$ cat src/rtl/display_arbiter.sv
// Shares the 8-digit seven-segment display between the clock, alarm and timer drivers.
// The source is chosen from the base mode and the overrides; every switch forces a short dark gap.
module display_arbiter #(
  parameter int unsigned OVERLAY_CYCLES = 200_000_000,
  parameter int unsigned BLANK_CYCLES   = 1000,
  parameter int unsigned FLASH_BIT      = 24
) (
  input  logic       clk,
  input  logic       rst,
  input  logic [7:0] clk_segm,
  input  logic [7:0] clk_dign,
  input  logic [7:0] alm_segm,
  input  logic [7:0] alm_dign,
  input  logic [7:0] tmr_segm,
  input  logic [7:0] tmr_dign,
  input  logic       btn_mode,
  input  logic       alarm_busy,
  input  logic       is_uart_set,
  input  logic       is_alarm_going_off,
  output logic [7:0] segm,
  output logic [7:0] dign,
  output logic [1:0] active_src,
  output logic [2:0] mode_led
);

  localparam int unsigned OVL_W = (OVERLAY_CYCLES > 0) ? $clog2(OVERLAY_CYCLES + 1) : 1;
  localparam int unsigned BLK_W = (BLANK_CYCLES > 0) ? $clog2(BLANK_CYCLES + 1) : 1;
  localparam int unsigned FLS_W = FLASH_BIT + 1;

  localparam logic [OVL_W-1:0] OVL_LOAD = OVL_W'(OVERLAY_CYCLES);
  localparam logic [BLK_W-1:0] BLK_LOAD = BLK_W'(BLANK_CYCLES);

  typedef enum logic [1:0] {
    SRC_CLOCK = 2'b00,
    SRC_ALARM = 2'b01,
    SRC_TIMER = 2'b10
  } src_t;

  src_t             base_mode, base_next;
  src_t             sel_q, sel_next;
  logic [OVL_W-1:0] ovl_cnt, ovl_next;
  logic [BLK_W-1:0] blank_cnt, blank_next;
  logic [FLS_W-1:0] flash_cnt, flash_next;
  logic             wake_q;

  logic             btn_ok;
  logic             wake_rise;
  logic             overlay;
  logic             flash_off;
  logic [7:0]       src_segm, src_dign;
  logic [7:0]       segm_next, dign_next;
  logic [1:0]       active_next;
  logic [2:0]       led_next;

  always_comb begin
    btn_ok    = btn_mode & ~is_alarm_going_off & ~alarm_busy;
    wake_rise = is_alarm_going_off & ~wake_q;
    overlay   = (ovl_cnt != '0);

    base_next = base_mode;
    if (alarm_busy) begin
      base_next = SRC_ALARM;
    end else if (btn_ok) begin
      case (base_mode)
        SRC_CLOCK: base_next = SRC_ALARM;
        SRC_ALARM: base_next = SRC_TIMER;
        default:   base_next = SRC_CLOCK;
      endcase
    end

    // A UART set wins over a same-cycle mode press: the press still advances the mode.
    ovl_next = ovl_cnt;
    if (wake_rise) begin
      ovl_next = '0;
    end else if (is_uart_set) begin
      ovl_next = OVL_LOAD;
    end else if (btn_ok) begin
      ovl_next = '0;
    end else if (overlay) begin
      ovl_next = ovl_cnt - 1'b1;
    end

    if (is_alarm_going_off) begin
      sel_next = SRC_CLOCK;
    end else if (alarm_busy || overlay) begin
      sel_next = SRC_ALARM;
    end else begin
      sel_next = base_mode;
    end

    if (sel_next != sel_q) begin
      blank_next = BLK_LOAD;
    end else if (blank_cnt != '0) begin
      blank_next = blank_cnt - 1'b1;
    end else begin
      blank_next = blank_cnt;
    end

    // Cleared on the wake edge so the first flash half-period is lit.
    flash_next = wake_rise ? '0 : flash_cnt + 1'b1;
    flash_off  = is_alarm_going_off & flash_next[FLASH_BIT];

    case (sel_next)
      SRC_ALARM: begin src_segm = alm_segm; src_dign = alm_dign; end
      SRC_TIMER: begin src_segm = tmr_segm; src_dign = tmr_dign; end
      default:   begin src_segm = clk_segm; src_dign = clk_dign; end
    endcase

    // Outputs are derived from the post-edge blank count so the dark gap is exactly BLANK_CYCLES long.
    if (blank_next != '0) begin
      segm_next   = '1;
      dign_next   = '1;
      active_next = 2'b11;
    end else begin
      segm_next   = src_segm;
      dign_next   = flash_off ? '1 : src_dign;
      active_next = sel_next;
    end

    led_next = {base_next == SRC_TIMER, base_next == SRC_ALARM, base_next == SRC_CLOCK};
  end

  always_ff @(posedge clk) begin
    if (rst) begin
      base_mode  <= SRC_CLOCK;
      sel_q      <= SRC_CLOCK;
      ovl_cnt    <= '0;
      blank_cnt  <= '0;
      flash_cnt  <= '0;
      wake_q     <= 1'b0;
      segm       <= '1;
      dign       <= '1;
      active_src <= 2'b00;
      mode_led   <= 3'b001;
    end else begin
      base_mode  <= base_next;
      sel_q      <= sel_next;
      ovl_cnt    <= ovl_next;
      blank_cnt  <= blank_next;
      flash_cnt  <= flash_next;
      wake_q     <= is_alarm_going_off;
      segm       <= segm_next;
      dign       <= dign_next;
      active_src <= active_next;
      mode_led   <= led_next;
    end
  end

endmodule

$ cat config.mk
export PLATFORM = asap7
export DESIGN_NAME = display_arbiter
export DESIGN_NICKNAME = d
export VERILOG_FILES = /design/src/rtl/display_arbiter.sv
export SDC_FILE = /design/constraint.sdc
export NUM_CORES = 1
export LEC_CHECK = 0
export ABC_AREA = 1
export BUFFER_PORTS_ARGS = -buffer_cell BUFx2_ASAP7_75t_R
export CORE_MARGIN = 2.5
export CORE_UTILIZATION = 63
export CORNER = TC
export DETAILED_ROUTE_END_ITERATION = 6
export PLACE_DENSITY = 0.94
export SLEW_MARGIN = 30
export SYNTH_ARGS = -nofsm -noshare
export SYNTH_HDL_FRONTEND = slang
export SYNTH_SLANG_ARGS = --single-unit
$ cat constraint.sdc
# times in ps, capacitances in fF
create_clock -name clk -period 700 [get_ports clk]
set_clock_uncertainty 15 [all_clocks]
set_input_delay 140 -clock clk [delete_from_list [all_inputs] [get_ports clk]]
set_output_delay 140 -clock clk [all_outputs]
set_load 10 [all_outputs]
# After elaboration in Yosys (flattened, before gate mapping)
# Index checks and enable logic that the tools add are counted.
dict set report totals {
  regBits 89
  latchBits 0
  ramBits 0
  romBits 0
  elab_cells 53
  mem_count 0
}
dict set report op_classes {
  add_sub_neg 3
  n_mul 0
  div 0
  n_lt_le_gt_ge 0
  n_eq_ne 6
  n_shift 0
  n_mux 14
  n_bitwise 7
  n_reduce_logical 11
}
# operator count
set op_table {}
lappend op_table {{two-way mux 28 bit} 3}
lappend op_table {{case mux 8 bit (2 select lines)} 2}
lappend op_table {{nonzero test 28 bit} 1}
lappend op_table {{subtractor 28 x 1 -> 28 bit (second input constant)} 1}
lappend op_table {{adder 25 x 1 -> 25 bit (second input constant)} 1}
lappend op_table {{two-way mux 25 bit} 1}
lappend op_table {{two-way mux 10 bit} 2}
lappend op_table {{nonzero test 10 bit} 2}
lappend op_table {{two-way mux 2 bit} 5}
lappend op_table {{subtractor 10 x 1 -> 10 bit (second input constant)} 1}
lappend op_table {{equality test 2 x 1 -> 1 bit (second input constant)} 3}
lappend op_table {{AND 1 bit} 4}
lappend op_table {{equality test 2 bit (second input constant)} 2}
lappend op_table {{zero test 2 bit} 2}
lappend op_table {{case mux 2 bit (2 select lines)} 1}
lappend op_table {{OR reduction 2 bit} 2}
lappend op_table {{OR reduction 4 bit} 1}
lappend op_table {{NOT 1 bit} 3}
lappend op_table {{nonzero test 3 bit} 1}
lappend op_table {{OR reduction 3 bit} 1}
lappend op_table {{!= test 2 bit} 1}
lappend op_table {{logical OR 1 bit} 1}

# Logic depth before layout (Yosys ltp)
# Gate-level depths: netlist of the first run.
dict set report depth {
  word_depth 8
  ltp_mapped 12
}

# Least setup slack after synthesis of the first run
# OpenSTA, ideal clock, no wires.
dict set report synth_path {
  path_type {in2reg}
  from {input port is_alarm_going_off}
  to {register dign[6]}
  t_arrival_ps 342.6
  required_time_ps 663.5
  setup_slack_ps 320.9
  cell_stages 9
  cell_sequence {INVx1 NAND2x1 NOR2x1 INVx1 NAND2x1 BUFx2 AND3x1 NOR2x1 NAND3x1}
}
dict set report synth_between {
  elab_chain_cells 5
}
# item line
set synth_rtl {}
lappend synth_rtl {{from (decl)} 19} ;# input logic is_alarm_going_off,
lappend synth_rtl {{two-way mux 2 bit} 83} ;# if (is_alarm_going_off) begin
lappend synth_rtl {{!= test 2 bit} 91} ;# if (sel_next != sel_q) begin
lappend synth_rtl {{two-way mux 10 bit} 91}
lappend synth_rtl {{nonzero test 10 bit} 110} ;# if (blank_next != '0) begin
lappend synth_rtl {{OR reduction 3 bit (no source line)} -}
lappend synth_rtl {{to (signal assigned)} 143} ;# dign <= dign_next;
lappend synth_rtl {{to (decl)} 21} ;# output logic [7:0] dign,
# Several ways; a longest one is shown, not always the timed one.
# A chain may end at the register's enable or synchronous reset.

# Worst setup path in the final report of the first run
dict set report layout_path {
  from {register ovl_cnt[0]}
  to {register dign[4]}
}
dict set report layout_between {
  elab_chain_cells 8
}
# item line
set layout_rtl {}
lappend layout_rtl {{from (decl)} 41} ;# logic [OVL_W-1:0] ovl_cnt, ovl_next;
lappend layout_rtl {{from (signal assigned)} 138} ;# ovl_cnt <= ovl_next;
lappend layout_rtl {{nonzero test 28 bit *} 58} ;# overlay = (ovl_cnt != '0);
lappend layout_rtl {{logical OR 1 bit *} 85} ;# end else if (alarm_busy || overlay) begin
lappend layout_rtl {{two-way mux 2 bit *} 85}
lappend layout_rtl {{two-way mux 2 bit *} 83}
lappend layout_rtl {{!= test 2 bit} 91}
lappend layout_rtl {{two-way mux 10 bit} 91}
lappend layout_rtl {{nonzero test 10 bit} 110}
lappend layout_rtl {{OR reduction 3 bit (no source line)} -}
# Every way passes the cells marked *; elsewhere a longest branch is shown, timed or not.

==> impl_metrics.json, run 1 <==
{
  "final_core_util": 0.7380,
  "async_flop_share": 0,
  "synth_most_common_cell": "INVx1",
  "synth.avg_cell_area_sq_um": 0.1231,
  "cts_root_buf": "BUFx2",
  "antenna_cells": 0,
  "core-area_sq_um": 103.6,
  "synthTopCellsByCount": "INVx1, DFFHQNx1, NOR2x1, AND3x1, NAND2x1",
  "fin_tns_setup_ps": 0,
  "yosysTopAreaCell": "DFFHQNx1",
  "nets": 685,
  "status": "finished clean",
  "cp-start-kind": "flop",
  "final-setup-viol-count": 0,
  "clk_latency_ps": 67,
  "grt_usage": 0.06242,
  "drt-initial-drc-count": 95,
  "clkTransAtPathRegs_ps": 40,
  "die_y_um": 15.42,
  "syn_inst": 556,
  "rsz0062_at_grt": "false",
  "gp_congestion": 0.5453,
  "wl_m4_um": 156,
  "power_w": 0.0003219,
  "path_class": "flop to flop",
  "ant_nets": 0,
  "grt_max_degree": 27,
  "required_ps": 735,
  "cts_buffers": 9,
  "p_per_area_nw_per_um2": 4211,
  "cts_hold_buffers": 0,
  "endpoint_kind": "flop",
  "cts.sinks": 89,
  "cts_tree": "built",
  "routed_wl_um": 1241,
  "avgRoutedWirePerCell_um": 1.753,
  "portBuffers": 74,
  "synth-seq-area-share": 0.3793,
  "cts_resized": 0,
  "max_cap_violations": 0,
  "ioPinCount": 75,
  "dieArea_sq_um": 237.8,
  "max_freq_mhz": 2153,
  "die_width_um": 15.42,
  "finalCritPeriodShare": 0.6634,
  "switchingPower_w": 0.0001011,
  "clkPwrFrac": 0.218,
  "synth-main-ff-cell": "DFFHQNx1",
  "gr-total-overflow": 0,
  "cts.path.max_buffers": 2,
  "hold_viol_final": 0,
  "initial_core_util": 0.6606,
  "drt_first_pass_iters": 4,
  "holdWs_ps": 36.24,
  "stdcell_count": 708,
  "ys_ff_latch": 89,
  "arrival_ps": 499,
  "synth_top_area_frac": 0.3793,
  "viasPerCell": 6.513,
  "grt_pass1_wl_um": 1995,
  "post-cts-setup-buffer-count": 0,
  "slew_headroom": 0.4131,
  "p_sw_frac": 0.3140,
  "ir_drop_v": 0.002129,
  "wl_m2_um": 417,
  "p_int_w": 0.0002208,
  "synth_nets": 610,
  "crit_fanout": 17,
  "first_global_vias": 4395,
  "htreeDepth": 3,
  "highest_layer": "M5",
  "remaining_drc_errors": 0,
  "finalMaxSlewViolations": 0,
  "yosysUniqueCellTypes": 32,
  "worst_pin_slew_ps": 187.8,
  "vias": 4611,
  "wl_m3_um": 616,
  "synthTopCellsByArea": "DFFHQNx1, NOR2x1, INVx1, AND3x1, NAND3x1",
  "area_growth_pct": 11.72,
  "yosys_warnings": 1,
  "layout_min_cycle_time_ps": 464.4,
  "power_frac_comb": 0.269,
  "rows": 37,
  "place_inst": 694,
  "min_path_type": "flop to flop",
  "power_frac_seq": 0.512,
  "dpl.hpwl_um": 1008,
  "synthesis.area_sq_um": 68.42,
  "drive_above_1_share": 0.2744,
  "p_leak_nw": 62.26
}
[sequential cells by signal (all words and copies together) (netlist names), 2 cells and up]
name        flops
flash_cnt      25
blank_cnt      10
base_mode       2
mode_led        3
sel_q           2
ovl_cnt        28
dign            8
segm            8
active_src      2
[critical path: stages, from the launching register on]
cell	delay (ps)
DFFHQNx1	75
NAND2x2	28
NOR2x2	21
NAND2x2	25
NOR2x2	26
NAND2x1	58
NOR2x1	29
AOI21x1	19
NAND2x1	21
BUFx6f	27
BUFx6f	23
BUFx6f	23
OAI22x1	15
NOR2x1	16
NAND3x1	20
[cell families (layout without fill, tap and decap cells)]
kind of cell              after synthesis  in the layout  share of synthesized area
xor gates and xnor gates                9              9                    0.02110
and+or+nand+nor                       229            229                     0.3369
AOI/OAI and AO/OA                     105            105                     0.1711
buffers and inverters                 124            202                    0.09163
DFF                                    89             89                     0.3793
[cell usage in the layout (no fill, tap or decap), types with 15 or more instances in the layout]
cell type / instances
NOR2x1: 71
AND2x2: 23
BUFx2: 87
AND3x1: 51
INVx1: 107
DFFHQNx1: 89
NAND2x1: 34
OA21x2: 23
OAI22x1: 16
NAND3x1: 22
AO21x1: 25
AOI21x1: 15
[worst paths after layout]
check	from	endpoint	slack [ps]	cells past startpoint
max reg2reg	ovl_cnt[0]	dign[4]	236	14
min	flash_cnt[14]	flash_cnt[14]	36	1
min reg2reg	flash_cnt[14]	flash_cnt[14]	36	1
max	ovl_cnt[0]	dign[4]	236	14
[routing by layer]
layer | GRT usage | up-vias
M7 | 0 | -
M6 | 0 | 0
M5 | 0.01991 | 0
M4 | 0.04271 | 54
M3 | 0.1275 | 232
M2 | 0.1142 | 2398
M1 | - | 1927
[per-stage QoR]
step           cell area (sq um)  setup slack, ps
3_3_place_gp               74.56            186.0
5_1_grt                    76.44            216.6
2_1_floorplan              68.42            320.9
4_1_cts                    76.44            239.9
3_5_place_dp               75.29            180.7
6_report                   76.44            235.6
[power by group through the flow]
stage                     Sequential, W  Combinational, W  Clock (W)
after floorplan                0.000171         0.0000752          0
after global placement         0.000171         0.0000842          0
final                          0.000165         0.0000867  0.0000703
after CTS                      0.000165         0.0000867  0.0000700
after detailed placement       0.000172         0.0000862          0
after global routing           0.000165         0.0000909  0.0000748
[final cells by class]
type | count | area (sq um)
clock buffers | 14 | 1.152
flip-flops and latches | 89 | 25.95
inverters | 107 | 4.680
fillers | 474 | 27.13
well taps | 74 | 2.158
multi-input cells | 343 | 36.20
repair buffers | 81 | 6.299
(Power assumes the default switching activity.)
==> inputs of run 2 (changes only) <==
--- a/config.mk
+++ b/config.mk
@@ -5,13 +5,13 @@
 export SDC_FILE = /design/constraint.sdc
 export NUM_CORES = 1
 export LEC_CHECK = 0
-export ABC_AREA = 1
+export ABC_AREA = 0
 export BUFFER_PORTS_ARGS = -buffer_cell BUFx2_ASAP7_75t_R
 export CORE_MARGIN = 2.5
-export CORE_UTILIZATION = 63
+export CORE_UTILIZATION = 52
 export CORNER = TC
 export DETAILED_ROUTE_END_ITERATION = 6
-export PLACE_DENSITY = 0.94
+export PLACE_DENSITY = 0.84
 export SLEW_MARGIN = 30
 export SYNTH_ARGS = -nofsm -noshare
 export SYNTH_HDL_FRONTEND = slang
==> constraint.sdc (replaced) <==
# times in ps, capacitances in fF
create_clock -name clk -period 388 [get_ports clk]
set_clock_uncertainty 15 [all_clocks]
set_input_delay 77.6 -clock clk [delete_from_list [all_inputs] [get_ports clk]]
set_output_delay 77.6 -clock clk [all_outputs]
set_load 10 [all_outputs]
==> run 2 against run 1 <==
- die area up 7.5%
- combinational power up 86%
- core utilization decreased by 11 points
- via count decreased by 3.4%
- critical path depth down 8
- sequential share of layout area grew 1.8 points
- register-to-register slack got worse by 220 ps
- critical path type unchanged
- largest cell class unchanged
- largest power group unchanged
==> impl_metrics.json, run 2 <==
{
  "grt_pass1_wl_um": 1927,
  "rows": 39,
  "fill_cells": 554,
  "die_y_um": 15.99,
  "layout_min_cycle_time_ps": 373.2,
  "path_class": "flop to flop",
  "dpl.hpwl_um": 920.1,
  "p_leak_nw": 62.59,
  "remaining_drc_errors": 0,
  "initial_core_util": 0.5466,
  "cts.sinks": 89,
  "r2r_slack_ps": 15,
  "endpoint_kind": "flop",
  "p_per_area_nw_per_um2": 9428,
  "cts_hold_buffers": 0,
  "final-setup-viol-count": 0,
  "worstReg2RegEnd": "dign[3]",
  "routed_wl_um": 1201,
  "arrival_ps": 421,
  "largest_reg_flops": 28,
  "gr-total-overflow": 0,
  "crit_slowest_cell": "DFFHQNx1",
  "crit_end": "dign[3]",
  "max_stage_delay_ps": 66,
  "post-cts-setup-buffer-count": 0,
  "clk_latency_ps": 66,
  "final_common_cell": "DFFHQNx1",
  "regMostFlops": "ovl_cnt",
  "finalMaxSlewViolations": 0,
  "synth_most_common_cell": "DFFHQNx1",
  "async_flop_share": 0,
  "drt_first_pass_iters": 4,
  "clkPwrFrac": 0.323,
  "synthesis.area_sq_um": 62.78,
  "rsz0062_at_grt": "false",
  "cts_buffers": 9,
  "status": "finished clean",
  "min_path_type": "primary input to flop",
  "crit_chain": "AND4x1 -> AND4x1 -> AND2x2 -> NOR2x1 -> AO32x1 -> OR4x1",
  "dieArea_sq_um": 255.6,
  "ys_ff_latch": 89,
  "max_freq_mhz": 2680,
  "ant_nets": 0,
  "cpMostUsedCell": "AND4x1",
  "slew_headroom": 0.6206,
  "max_cap_violations": 0,
  "power_frac_seq": 0.442,
  "yosys_warnings": 1,
  "core-area_sq_um": 114.9,
  "synth_compound_area_frac": 0.1698,
  "cts_tree": "built",
  "cts_root_buf": "BUFx4",
  "synth.avg_cell_area_sq_um": 0.1341,
  "clkTransAtPathRegs_ps": 29,
  "vias": 4456,
  "crit_family": "simple AND/OR/NAND/NOR gates",
  "worst-path-buf-inv": 0,
  "synth-seq-area-share": 0.4134,
  "syn_inst": 468,
  "antenna_cells": 0,
  "crit_fanout": 16,
  "synth_nets": 522,
  "synth_simple_gate_area_frac": 0.3128,
  "ff2ff_path_depth": 6,
  "holdWs_ps": 36.05,
  "synth_top_area_frac": 0.4134,
  "drt-initial-drc-count": 161,
  "switchingPower_w": 0.0001882,
  "worst_pin_slew_ps": 121.4,
  "nets": 599,
  "first_global_vias": 4007,
  "p_sw_frac": 0.2752,
  "finalCritPeriodShare": 0.9619,
  "drive_above_1_share": 0.3964,
  "ir_drop_v": 0.005435,
  "synth-main-ff-cell": "DFFHQNx1",
  "synth_comb_area_leader": "simple AND/OR/NAND/NOR gates",
  "final_cell_mix": "DFFHQNx1, BUFx2, AND2x2, INVx1, AND3x1",
  "seq_area_sq_um": 25.95,
  "avgRoutedWirePerCell_um": 1.912,
  "required_ps": 436,
  "p_int_w": 0.0004955,
  "synth_xor_area_frac": 0.05365,
  "grt_max_degree": 38,
  "crit_cells": 6,
  "fin_tns_setup_ps": 0,
  "viasPerCell": 7.096,
  "power_frac_comb": 0.235,
  "grt_usage": 0.05620,
  "crit_start": "ovl_cnt[4]",
  "yosysUniqueCellTypes": 31,
  "htreeDepth": 3,
  "hold_viol_final": 0,
  "area_growth_pct": 15.51,
  "cp-start-kind": "flop",
  "gp_congestion": 0.5333,
  "yosysTopAreaCell": "DFFHQNx1",
  "portBuffers": 74,
  "rr_startpoint": "ovl_cnt[4]",
  "cts.path.max_buffers": 2,
  "synthTopCellsByArea": "DFFHQNx1, AND2x2, AND3x1, XNOR2x2, NAND2x1",
  "die_width_um": 15.99,
  "multi_input_area_sq_um": 33.67,
  "reg_top3": "ovl_cnt x28, flash_cnt x25, blank_cnt x10",
  "ioPinCount": 75,
  "synthAdderAreaFrac": 0,
  "cts_resized": 0,
  "synthTopCellsByCount": "DFFHQNx1, AND2x2, AND3x1, INVx1, NAND2x1"
}
==> run 2: cell types whose count changed after synthesis, sizes merged, moves of 16 or more <==
cell	change
INV	-70
AND2	+34
XNOR2	+16
OAI22	-16
NAND3	-18
NOR2	-60
AND4	+18
==> run 2: power by group through the flow <==
stage / logic (W) / registers [W] / clock network, W
finish: 0.000161 / 0.000302 / 0.000221
global route: 0.000168 / 0.000303 / 0.000232
CTS: 0.000160 / 0.000302 / 0.000224
detailed placement: 0.000160 / 0.000313 / 0
global placement: 0.000158 / 0.000313 / 0
floorplan: 0.000139 / 0.000311 / 0
==> run 2: how the worst min path moves through the flow <==
stage,startpoint,end,slack (ps),cells after the start
finish,rst,sel_q[1],36,3
global route,rst,sel_q[1],35,3
floorplan,ovl_cnt[0],ovl_cnt[0],44,1
global placement,ovl_cnt[0],ovl_cnt[0],46,1
CTS,rst,sel_q[1],35,3
detailed placement,ovl_cnt[0],ovl_cnt[0],48,1
==> run 2: cell type report <==
type	count	share of cell area
Tap cell	78	0.03136
Sequential cell	89	0.3579
Clock buffer	13	0.03177
Inverter	37	0.02232
Timing Repair Buffer	86	0.08886
Multi-Input combinational cell	322	0.4642
Clock inverter	3	0.003619
==> run 2: cells by family (layout without fill, tap and decap cells) <==
logic type,after synthesis,count (layout)
buf+inv,57,139
flops,89,89
compound gates,91,91
simple gates,210,210
xor+xnor,21,21
==> run 2: metal layers <==
layer / share of wire / vias to the layer above / wire (um) / track usage
M1: - / 1794 / - / -
M2: 0.43 / 2372 / 522 / 0.1384
M3: 0.43 / 255 / 516 / 0.09579
M4: 0.097 / 35 / 117 / 0.01907
M5: 0.037 / 0 / 45 / 0.02260
M6: 0 / 0 / 0 / 0
M7: 0 / - / 0 / 0
==> run 2: metrics by stage <==
stage          instances   power, W    util  setup WS, ps  instance area [sq um]
2_1_floorplan        468  0.0004504       -         33.14                  62.78
3_3_place_gp         612  0.0004709  0.6090         25.68                  69.95
3_5_place_dp         612  0.0004730  0.6090         20.18                  69.95
4_1_cts              628  0.0006862  0.6314         17.47                  72.52
5_1_grt              628  0.0007027  0.6314         3.712                  72.52
6_report             628  0.0006837  0.6314         14.80                  72.52
==> run 2: worst reg2reg max path, delay by kind of cell, from the launching register on <==
kind | cells | stage delay, ps
flops | 1 | 66
simple gates | 5 | 240
compound gates | 1 | 51
==> inputs of run 3 (changes only) <==
--- a/config.mk
+++ b/config.mk
@@ -6,8 +6,7 @@
 export NUM_CORES = 1
 export LEC_CHECK = 0
 export ABC_AREA = 0
-export BUFFER_PORTS_ARGS = -buffer_cell BUFx2_ASAP7_75t_R
-export CORE_MARGIN = 2.5
+export BUFFER_PORTS_ARGS = -buffer_cell BUFx4_ASAP7_75t_R
 export CORE_UTILIZATION = 52
 export CORNER = TC
 export DETAILED_ROUTE_END_ITERATION = 6
==> run 3 against run 2 <==
- worst hold slack worse by 10 ps
- combinational power grew 4%
- final cell count rose by 0.32%
- via count decreased by 2.0%
- total power hardly changed
==> impl_metrics.json, run 3 (synthesized netlist as in run 2, its figures left out) <==
{
  "clkTransAtPathRegs_ps": 26,
  "htreeDepth": 3,
  "crit_slowest_cell": "DFFHQNx1",
  "grt_max_degree": 38,
  "ant_nets": 0,
  "initial_core_util": 0.5329,
  "use_m3": 0.1626,
  "finalMaxSlewViolations": 0,
  "grt_pass1_wl_um": 1877,
  "worstReg2RegEnd": "dign[2]",
  "routed_wl_um": 1140,
  "gr-total-overflow": 0,
  "wl_m3_um": 533,
  "grt_use_m2": 0.1947,
  "ir_drop_v": 0.006664,
  "portBuffers": 74,
  "regMostFlops": "ovl_cnt",
  "drive_above_1_share": 0.3982,
  "top_usage_layer": "M2",
  "largest_reg_flops": 28,
  "nets": 599,
  "final_cell_mix": "DFFHQNx1, BUFx4, AND2x2, INVx1, AND3x1",
  "worstHoldEndpoint": "blank_cnt[8]",
  "path_class": "flop to flop",
  "place_inst": 614,
  "clk_latency_ps": 66,
  "first_global_vias": 4177,
  "die_width_um": 12.99,
  "whs_path_depth": 2,
  "reg_top3": "ovl_cnt x28, flash_cnt x25, blank_cnt x10",
  "min_path_type": "primary input to flop",
  "vias": 4369,
  "drt-initial-drc-count": 113,
  "ff2ff_path_depth": 6,
  "fin_tns_setup_ps": 0,
  "wl_m4_um": 116,
  "worst_pin_slew_ps": 128.1,
  "gp_congestion": 0.5566,
  "area_growth_pct": 18.97,
  "final_area_sq_um": 74.69,
  "max_freq_mhz": 2685,
  "core-area_sq_um": 117.8,
  "cts_buffers": 9,
  "rsz0062_at_grt": "false",
  "drt_first_pass_iters": 4,
  "final_common_cell": "DFFHQNx1",
  "viasPerCell": 6.935,
  "antenna_cells": 0,
  "cts.sinks": 89,
  "crit_fanout": 16,
  "endpoint_kind": "flop",
  "cts_hold_buffers": 0,
  "wl_m2_um": 448,
  "cts_root_buf": "BUFx4",
  "layout_min_cycle_time_ps": 372.5,
  "dieArea_sq_um": 168.7,
  "die_y_um": 12.99,
  "min-delay-start": "rst",
  "dpl.hpwl_um": 849.9,
  "max_stage_delay_ps": 73,
  "stdcell_count": 630,
  "status": "finished clean",
  "p_per_area_nw_per_um2": 9159,
  "final-setup-viol-count": 0,
  "placed_area_sq_um": 72.17,
  "finalCritPeriodShare": 0.9599,
  "max_cap_violations": 0,
  "avgRoutedWirePerCell_um": 1.810,
  "ioPinCount": 75,
  "p_leak_nw": 67.25,
  "required_ps": 435,
  "cts_tree": "built",
  "r2r_slack_ps": 16,
  "use_m4": 0.02848,
  "hold_viol_final": 0,
  "grt_usage": 0.08581,
  "cts.path.max_buffers": 2,
  "slew_headroom": 0.5998,
  "power_w": 0.0006841,
  "rows": 40,
  "remaining_drc_errors": 0,
  "crit_chain": "AND4x1 -> AND4x1 -> NAND3x1 -> AOI21x1 -> NAND3x1 -> OR4x1",
  "rr_startpoint": "blank_cnt[0]",
  "arrival_ps": 420,
  "cp-start-kind": "flop"
}
==> run 3: timing repair <==
item / CTS / global route
setup buffers: 0 / 0
gates resized for setup: 0 / 1
endpoints found under the setup margin: 0 / 2
==> run 3: final cells by class <==
cell class | count | area (sq um)
Multi-Input combinational cell | 322 | 33.72
Sequential cell | 89 | 25.95
Inverter | 37 | 1.618
Fill cell | 562 | 43.11
Clock inverter | 1 | 0.07290
Clock buffer | 15 | 2.391
Timing Repair Buffer | 86 | 8.602
Tap cell | 80 | 2.333
==> run 3: routing by layer <==
| layer | vias to the layer above | share of wire |
|---|---|---|
| M2 | 2328 | 0.39 |
| M1 | 1794 | - |
| M7 | - | 0 |
| M4 | 38 | 0.10 |
| M3 | 209 | 0.47 |
| M5 | 0 | 0.037 |
| M6 | 0 | 0 |
==> run 3: through the flow <==
stage               setup WS [ps]  hold WS [ps]  utilization
floorplan                   33.14         43.74            -
global placement            25.79         45.94       0.6126
detailed placement          18.01         48.85       0.6126
CTS                         11.91         23.81       0.6335
global route                5.780         21.03       0.6340
finish                      15.54         25.83       0.6340
==> run 3: worst max path at each step <==
stage	to	depth (start not counted)	slack, ps	start
6_report	dign[2]	6	16	blank_cnt[0]
5_1_grt	dign[7]	6	6	blank_cnt[0]
4_1_cts	dign[3]	6	12	ovl_cnt[6]
3_5_place_dp	dign[5]	6	18	ovl_cnt[6]
3_3_place_gp	dign[5]	6	26	ovl_cnt[6]
2_1_floorplan	dign[5]	8	33	ovl_cnt[18]
==> run 3: where the power goes <==
part	internal, W	switching, W
Combinational	0.0000890	0.0000785
Clock	0.000123	0.0000919
Sequential	0.000288	0.0000144
Total	0.000499	0.000185
==> run 3: critical path, delay by kind of cell, from the launching register on <==
family,cells,cell delay [ps]
AO/OA/AOI/OAI,1,29
flip-flops,1,73
AND/OR/NAND/NOR,5,247
